## src/rtl/id_stage_reg.sv

```systemverilog
// ID/EX pipeline register: captures decoded instruction fields, supports stall (freeze),
// branch kill (flush) and counts the bubbles inserted by flushes.
module id_stage_reg #(
  parameter int DW = 32
) (
  input  logic          clk,
  input  logic          rst_n,
  input  logic          flush,
  input  logic          freeze,
  input  logic          valid_in,
  input  logic [DW-1:0] pc_in,
  input  logic [DW-1:0] val_rn_in,
  input  logic [DW-1:0] val_rm_in,
  input  logic          imm_in,
  input  logic [11:0]   shift_operand_in,
  input  logic [23:0]   signed_imm24_in,
  input  logic [3:0]    dest_in,
  input  logic [3:0]    src1_in,
  input  logic [3:0]    src2_in,
  input  logic [3:0]    exe_cmd_in,
  input  logic          wb_en_in,
  input  logic          mem_r_en_in,
  input  logic          mem_w_en_in,
  input  logic          b_in,
  input  logic          s_in,
  input  logic [3:0]    status_in,
  output logic          valid_out,
  output logic [DW-1:0] pc_out,
  output logic [DW-1:0] val_rn_out,
  output logic [DW-1:0] val_rm_out,
  output logic          imm_out,
  output logic [11:0]   shift_operand_out,
  output logic [23:0]   signed_imm24_out,
  output logic [3:0]    dest_out,
  output logic [3:0]    src1_out,
  output logic [3:0]    src2_out,
  output logic [3:0]    exe_cmd_out,
  output logic          wb_en_out,
  output logic          mem_r_en_out,
  output logic          mem_w_en_out,
  output logic          b_out,
  output logic          s_out,
  output logic [3:0]    status_out,
  output logic          val2_sel_out,
  output logic [7:0]    bubble_cnt
);

  typedef struct packed {
    logic          valid;
    logic [DW-1:0] pc;
    logic [DW-1:0] val_rn;
    logic [DW-1:0] val_rm;
    logic          imm;
    logic [11:0]   shift_operand;
    logic [23:0]   signed_imm24;
    logic [3:0]    dest;
    logic [3:0]    src1;
    logic [3:0]    src2;
    logic [3:0]    exe_cmd;
    logic          wb_en;
    logic          mem_r_en;
    logic          mem_w_en;
    logic          b;
    logic          s;
    logic [3:0]    status;
    logic          val2_sel;
  } slot_t;

  slot_t      slot_q, slot_d;
  logic [7:0] cnt_q, cnt_d;

  always_comb begin
    // NOTE: defaults first so every path assigns slot_d/cnt_d and no latch is inferred.
    slot_d = slot_q;
    cnt_d  = cnt_q;
    if (flush) begin
      slot_d = '0;
      if (valid_in && (cnt_q != 8'hFF)) cnt_d = cnt_q + 8'd1;
    end else if (!freeze) begin
      slot_d.valid         = valid_in;
      slot_d.pc            = pc_in;
      slot_d.val_rn        = val_rn_in;
      slot_d.val_rm        = val_rm_in;
      slot_d.imm           = imm_in;
      slot_d.shift_operand = shift_operand_in;
      slot_d.signed_imm24  = signed_imm24_in;
      slot_d.dest          = dest_in;
      slot_d.src1          = src1_in;
      slot_d.src2          = src2_in;
      slot_d.exe_cmd       = exe_cmd_in;
      slot_d.wb_en         = wb_en_in;
      slot_d.mem_r_en      = mem_r_en_in;
      slot_d.mem_w_en      = mem_w_en_in;
      slot_d.b             = b_in;
      slot_d.s             = s_in;
      slot_d.status        = status_in;
      slot_d.val2_sel      = mem_r_en_in | mem_w_en_in;
      // An invalid slot must never write back, touch memory or branch.
      if (!valid_in) begin
        slot_d.wb_en    = 1'b0;
        slot_d.mem_r_en = 1'b0;
        slot_d.mem_w_en = 1'b0;
        slot_d.b        = 1'b0;
        slot_d.s        = 1'b0;
        slot_d.val2_sel = 1'b0;
      end
    end
  end

  // NOTE: sequential state uses non-blocking assignments only.
  always_ff @(posedge clk or negedge rst_n) begin
    if (!rst_n) begin
      slot_q <= '0;
      cnt_q  <= '0;
    end else begin
      slot_q <= slot_d;
      cnt_q  <= cnt_d;
    end
  end

  assign valid_out         = slot_q.valid;
  assign pc_out            = slot_q.pc;
  assign val_rn_out        = slot_q.val_rn;
  assign val_rm_out        = slot_q.val_rm;
  assign imm_out           = slot_q.imm;
  assign shift_operand_out = slot_q.shift_operand;
  assign signed_imm24_out  = slot_q.signed_imm24;
  assign dest_out          = slot_q.dest;
  assign src1_out          = slot_q.src1;
  assign src2_out          = slot_q.src2;
  assign exe_cmd_out       = slot_q.exe_cmd;
  assign wb_en_out         = slot_q.wb_en;
  assign mem_r_en_out      = slot_q.mem_r_en;
  assign mem_w_en_out      = slot_q.mem_w_en;
  assign b_out             = slot_q.b;
  assign s_out             = slot_q.s;
  assign status_out        = slot_q.status;
  assign val2_sel_out      = slot_q.val2_sel;
  assign bubble_cnt        = cnt_q;

endmodule

```

## config.mk

```make
export PLATFORM = ihp-sg13g2
export DESIGN_NAME = id_stage_reg
export DESIGN_NICKNAME = d
export VERILOG_FILES = /design/src/rtl/id_stage_reg.sv
export SDC_FILE = /design/constraint.sdc
export NUM_CORES = 1
export LEC_CHECK = 0
export BUFFER_PORTS_ARGS = -buffer_cell sg13g2_buf_2
export CAP_MARGIN = 20
export CORE_MARGIN = 20
export CORE_UTILIZATION = 26
export DETAILED_ROUTE_END_ITERATION = 6
export GPL_ROUTABILITY_DRIVEN = 0
export SLEW_MARGIN = 30
export SYNTH_ARGS = -nofsm -noshare
export SYNTH_HDL_FRONTEND = slang
export SYNTH_SLANG_ARGS = --single-unit
```

## constraint.sdc

```tcl
create_clock -name clk -period 1.6 [get_ports clk]
set_input_delay 0.08 -clock clk [delete_from_list [all_inputs] [get_ports clk]]
set_output_delay 0.08 -clock clk [all_outputs]
set_load 0.005 [all_outputs]
```

==> results_dict.tcl, run 1 <==
set metrics [dict create \
    drive_above_1_share_pct 28.92 \
    rows 58 \
    wirelength_metal2_um 20910 \
    synth_largest_area_cell "dfrbpq_1" \
    metal3_length_um 18550 \
    drt-total-wl_um 40510 \
    cp_slowest_cell "and4_1" \
    rsz0062_at_grt "no" \
    path_clk_slew_ns 0.03 \
    grt.overflow.total 0 \
    grt_max_degree 17 \
    htreeDepth 5 \
    worstMarginPinSlew_ns 0.2463 \
    synth_fp_nets 896 \
    min_period_over_period_pct 60.70 \
    wl_per_cell_um 30.12 \
    hold_class "in2reg" \
    max_stage_delay_ns 0.25 \
    drv_fanout 1 \
    antennaDiodeCount 0 \
    cts_buffer_depth 3 \
    p_leak_nw 1964 \
    syn_area_um2 13110 \
    numCtsBuffers 49 \
    ys.flop_type "dfrbpq_1" \
    post-route-drc-count 0 \
    max_freq_mhz 1030 \
    synth.distinct_cells 19 \
    fin_crit_ns 0.9712 \
    cts_tree "built" \
    status "complete, but fails checks" \
    hold_viol_final 0 \
    yosys.area.top_type_share_pct 62.78 \
    path_cells "and4_1 -> and4_1 -> mux2_1" \
    path_class "reg2reg" \
    relSlewSlack_pct 90.18 \
    cpMostUsedCell "and4_1" \
    dieWidth_um 264.5 \
    cts_sinks 168 \
    ctsResizeCount 0 \
    grt_pass1_vias 7718 \
    drv_slew 0 \
    yosysSeqAreaShare_pct 62.78 \
    crit_family "simple AND/OR/NAND/NOR gates" \
    setup_tns_ns 0 \
    vias 7382 \
    die-area_um2 69980 \
    dpl_cell_area_um2 16520 \
    start_kind "register" \
    cp.arrival_ns 1.22 \
    ys_ff_latch 168 \
    postLayoutCellArea_um2 20700 \
    area_growth_pct 57.90 \
    worstPathRequired_ns 1.85 \
    crit_buf_inv 0 \
    final_nets 1502 \
    dp_hpwl_um 29810 \
    clock_skew_ns 0.0006365 \
    antenna_found_initial 0 \
    firstDrtPassIters 4 \
    max_cap_violations 0 \
    final_antenna_net_count 0 \
    cp_max_fo 6 \
    violations "max-fanout violations" \
    root_buffer "buf_8" \
    portBuffers 330 \
    grt_pass1_wl_um 58740 \
    grt_usage_pct 7.414 \
    routed-wl-metal4_um 1044 \
    ir_drop_uv 6143 \
    initial_core_util_pct 26.67 \
    power.density_nw_per_um2 564.4 \
    synth_area_leaders "dfrbpq_1 63%, a21oi_1 11%, nand2b_1 11%, nand2_1 9.1%, buf_2 1.7%" \
    insertion_delay_ns 0.36 \
    yosysWarningCount 1 \
    ios 331 \
    drt_iter0_markers 369 \
    nWellTaps 0 \
    die_h_um 264.5 \
    worst_setup_path_end_kind "register" \
    coreArea_um2 49140 \
    ys_top_cells_by_count "168 x dfrbpq_1, 166 x a21oi_1, 165 x nand2_1" \
    synthCells 733 \
    setup-violations-final 0 \
    synth_most_common_cell "dfrbpq_1" \
    synth_area_per_cell_um2 17.88 \
    vias_per_cell 5.488 \
]
[cell usage in the layout, fill, tap and decap left out]
cell type / synthesis / final
xnor2_1: 1 / 1
dfrbpq_1: 168 / 168
buf_1: 28 / 110
buf_2: 25 / 336
buf_4: 0 / 3
nor3_1: 1 / 1
nand2b_1: 155 / 155
nand3_1: 1 / 1
nand3b_1: 5 / 5
dlygate4sd3_1: 0 / 161
buf_8: 3 / 34
a21o_1: 1 / 1
a21oi_1: 166 / 166
o21ai_1: 3 / 3
nor2_1: 2 / 2
and4_1: 3 / 3
nand2_1: 165 / 165
mux2_1: 2 / 2
and2_1: 2 / 2
inv_1: 0 / 8
buf_16: 0 / 16
nor2b_1: 1 / 1
nand4_1: 1 / 1
[per-stage QoR]
stage | util (%) | std cells | power [W] | hold WS [ns] | worst slack (ns)
4_1_cts | 42.12 | 1345 | 0.01174 | 0.001363 | 0.6449
2_1_floorplan | - | 733 | 0.006518 | 0.1770 | 0.6938
5_1_grt | 42.12 | 1345 | 0.01206 | 0.02194 | 0.5609
3_5_place_dp | 33.62 | 1127 | 0.007076 | 0.2635 | 0.5753
3_3_place_gp | 33.62 | 1127 | 0.007067 | 0.2608 | 0.5749
6_report | 42.12 | 1345 | 0.01168 | 0.02300 | 0.6288
[state kept, by name (all words and copies together), names as in the netlist, 8 cells and up]
name,count
bubble_cnt,8
pc_out,32
shift_operand_out,12
signed_imm24_out,24
val_rm_out,32
val_rn_out,32
[cell type report]
class | count | area [um2]
fill | 2890 | 28450
multi-input combinational | 509 | 4378
sequential | 168 | 8230
timing repair buffer | 611 | 6543
clock inverter | 8 | 43.55
clock buffer | 49 | 1504
[report_power, final]
group	internal (W)	switching, W
Combinational	0.000652	0.000485
Clock	0.00298	0.00141
Sequential	0.00602	0.000137
Total	0.00965	0.00203
[path summary, 6_finish.rpt]
path	endpoint	slack, ns	from	cells past startpoint
worst max-delay path	bubble_cnt[6]$_DFFE_PN0P_	0.63	bubble_cnt[0]$_DFFE_PN0P_	3
worst min-delay path	mem_r_en_out$_DFFE_PN0P_	0.02	flush	3
worst max register to register	bubble_cnt[6]$_DFFE_PN0P_	0.63	bubble_cnt[0]$_DFFE_PN0P_	3
worst min register to register	signed_imm24_out[6]$_DFFE_PN0P_	0.30	signed_imm24_out[6]$_DFFE_PN0P_	2
max in group asynchronous	pc_out[18]$_DFFE_PN0P_	1.00	rst_n	4
min in group asynchronous	bubble_cnt[7]$_DFFE_PN0P_	0.12	rst_n	2
[worst min-delay path: cells and delay by family]
kind                   cells  cell delay [ns]
buffers and inverters      2             0.22
AO/OA/AOI/OAI              1             0.04
[logic make-up (layout without fill, tap and decap cells)]
kind of cell	after synthesis	after routing	share of synthesized area (%)
compound gates	170	170	11.79
xor+xnor	1	1	0.1107
buf+inv	56	668	3.820
flops	168	168	62.78
simple gates	336	336	21.22
mux	2	2	0.2768
[repair_timing]
| item | CTS | global route |
|---|---|---|
| hold buffers | 161 | 0 |
| hold endpoints to repair | 160 | 0 |
| setup buffers | 0 | 0 |
[metal layers]
| layer | global-route usage (%) | part of all wire (%) |
|---|---|---|
| Metal5 | 0 | 0.020 |
| Metal4 | 0.1926 | 2.6 |
| Metal3 | 12.16 | 46 |
| Metal2 | 17.91 | 52 |
No activity file was read; power rests on OpenSTA's default activity.
==> run 2, diff against run 1 <==
--- a/config.mk
+++ b/config.mk
@@ -5,6 +5,7 @@
 export SDC_FILE = /design/constraint.sdc
 export NUM_CORES = 1
 export LEC_CHECK = 0
+export ABC_AREA = 1
 export BUFFER_PORTS_ARGS = -buffer_cell sg13g2_buf_2
 export CAP_MARGIN = 20
 export CORE_MARGIN = 20
==> constraint.sdc (replaced) <==
create_clock -name clk -period 0.9 [get_ports clk]
set_input_delay 0.045 -clock clk [delete_from_list [all_inputs] [get_ports clk]]
set_output_delay 0.045 -clock clk [all_outputs]
set_load 0.005 [all_outputs]
==> results_dict.tcl, run 2 <==
set metrics [dict create \
    antennaDiodeCount 0 \
    path_clk_slew_ns 0.03 \
    drt-total-wl_um 40220 \
    synth.distinct_cells 20 \
    hold-worst-slack_ns 0.03544 \
    path_class "in2reg" \
    rrSetupSlack_ns 0.02 \
    dp_cells 1143 \
    drv_fanout 1 \
    synth_area_leaders "dfrbpq_1 66%, o21ai_1 12%, nand2_1 10%, inv_1 7.2%, buf_2 1.2%" \
    syn_area_um2 12500 \
    use_metal3_pct 11.77 \
    firstDrtPassIters 4 \
    ir_drop_uv 17470 \
    grt_use_metal2_pct 19.17 \
    root_buffer "buf_8" \
    hold_viol_final 0 \
    fin_crit_ns 0.8864 \
    die-area_um2 67220 \
    fillers 2725 \
    dp_hpwl_um 28190 \
    drt_iter0_markers 363 \
    worstPathRequired_ns 1.15 \
    yosysWarningCount 1 \
    final_nets 1523 \
    wl_per_cell_um 29.44 \
    grt_pass1_wl_um 58500 \
    ys_ff_latch 168 \
    power.density_nw_per_um2 994.5 \
    initial_core_util_pct 26.51 \
    yosys.area.top_type_share_pct 65.83 \
    fin_cells 1366 \
    grt_pass1_vias 7452 \
    violations "max-fanout violations" \
    cp_max_fo 3 \
    crit_family "buffers and inverters" \
    setup-violations-final 0 \
    cp_slowest_cell "dlygate4sd3_1" \
    synth_area_per_cell_um2 17.08 \
    start_kind "input pin" \
    drv_slew 0 \
    portBuffers 330 \
    cts_sinks 168 \
    ys.flop_type "dfrbpq_1" \
    grt_max_degree 17 \
    cp.arrival_ns 1.13 \
    worstMarginPinSlew_ns 0.1984 \
    grt.overflow.total 0 \
    yosysSeqAreaShare_pct 65.83 \
    post-route-drc-count 0 \
    max_stage_delay_ns 0.38 \
    rows 57 \
    insertion_delay_ns 0.36 \
    final_common_cell "buf_2" \
    max_cap_violations 0 \
    synthCells 732 \
    die_h_um 259.3 \
    min_period_over_period_pct 98.49 \
    synth_largest_area_cell "dfrbpq_1" \
    grt_use_metal4_pct 0.6397 \
    synth_fp_nets 895 \
    nWellTaps 0 \
    grt.busiest_layer "Metal2" \
    crit_buf_inv 4 \
    postLayoutCellArea_um2 20790 \
    dpl_cell_area_um2 16540 \
    path_cells "dlygate4sd3_1 -> buf_2 -> nand2_1 -> buf_2 -> o21ai_1 -> dlygate4sd3_1" \
    grt_usage_pct 7.678 \
    drive_above_1_share_pct 33.89 \
    antenna_found_initial 0 \
    hold_class "in2reg" \
    p_leak_nw 1851 \
    area_growth_pct 66.31 \
    cts_tree "built" \
    worst_setup_path_end_kind "register" \
    fin_util_pct 44.09 \
    max_freq_mhz 1128 \
    ys_top_cells_by_count "176 x nand2_1, 168 x dfrbpq_1, 166 x inv_1" \
    vias 7228 \
    htreeDepth 5 \
    mostFrequentLayoutCells "361 x buf_2, 174 x inv_1, 174 x nand2_1" \
    numCtsBuffers 49 \
    rsz0062_at_grt "yes" \
    dieWidth_um 259.3 \
    status "complete, but fails checks" \
    clock_skew_ns 0.001368 \
    vias_per_cell 5.291 \
    cts_buffer_depth 3 \
    final_antenna_net_count 0 \
    relSlewSlack_pct 92.09 \
    coreArea_um2 47160 \
    synth_most_common_cell "nand2_1" \
    ios 331 \
]
==> run 2: cell types whose count changed in the layout (fill, tap and decap cells not counted), sizes merged, moves of 3 or more <==
| cell | change |
|---|---|
| a21oi | -165 |
| and4 | -3 |
| inv | +167 |
| nand2 | +14 |
| nand2b | -155 |
| nand3 | +6 |
| nand3b | -5 |
| nor2 | +3 |
| o21ai | +157 |
==> run 2: cells by family after synthesis <==
| logic type | Yosys count | synth area share [%] |
|---|---|---|
| buf+inv | 203 | 10.26 |
| compound gates | 163 | 11.87 |
| simple gates | 194 | 11.57 |
| flops | 168 | 65.83 |
| xor+xnor | 4 | 0.4644 |
==> run 2: power by group <==
group,internal [W],switching (W)
clock network,0.00530,0.00251
logic,0.00116,0.000876
registers,0.0107,0.000170
==> run 2: layer usage <==
layer   up-vias  share of wire [%]  wire length [um]
Metal1     3624                  -                 -
Metal2     3393                 53             21320
Metal3      205                 43             17190
Metal4        6                4.2              1695
Metal5        -              0.040                16
==> run 2: area by class of cell <==
class	instances	area (um2)	share of cell area, %
Sequential cell	168	8234	39.60
Timing Repair Buffer	613	7096	34.13
Multi-Input combinational cell	361	3003	14.44
Clock buffer	49	1504	7.235
Inverter	167	910.8	4.381
Clock inverter	8	43.55	0.2094
==> run 2: worst paths after layout <==
| kind | start | to | cells past startpoint |
|---|---|---|---|
| setup / recovery | valid_in | mem_r_en_out$_DFFE_PN0P_ | 6 |
| hold / removal | freeze | mem_w_en_out$_DFFE_PN0P_ | 5 |
| setup reg to reg | bubble_cnt[1]$_DFFE_PN0P_ | bubble_cnt[4]$_DFFE_PN0P_ | 7 |
| hold reg to reg | pc_out[16]$_DFFE_PN0P_ | pc_out[16]$_DFFE_PN0P_ | 2 |
| max in group asynchronous | rst_n | val_rm_out[31]$_DFFE_PN0P_ | 5 |
| min in group asynchronous | rst_n | val_rm_out[20]$_DFFE_PN0P_ | 3 |
==> run 2: tightest hold or removal path, stage by stage <==
cell	delay (ns)
buf_2	0.06
nor2_1	0.05
nand2_1	0.06
buf_2	0.10
o21ai_1	0.05
==> run 2: per-stage QoR <==
stage                TNS, ns  worst slack [ns]  total power, W
floorplan                  0           0.02015         0.01135
global placement           0           0.01760         0.01244
detailed placement  -0.03203          -0.02422         0.01246
CTS                        0          0.003022         0.02075
global route         -0.3987          -0.08141         0.02133
finish                     0           0.01359         0.02068
==> run 2: timing repair <==
| item | CTS | global route |
|---|---|---|
| setup buffers | 1 | 3 |
| endpoints found under the setup margin | 5 | 12 |
| hold buffers | 163 | 0 |
| hold endpoints to repair | 164 | 0 |
| gates resized for setup | 3 | 6 |
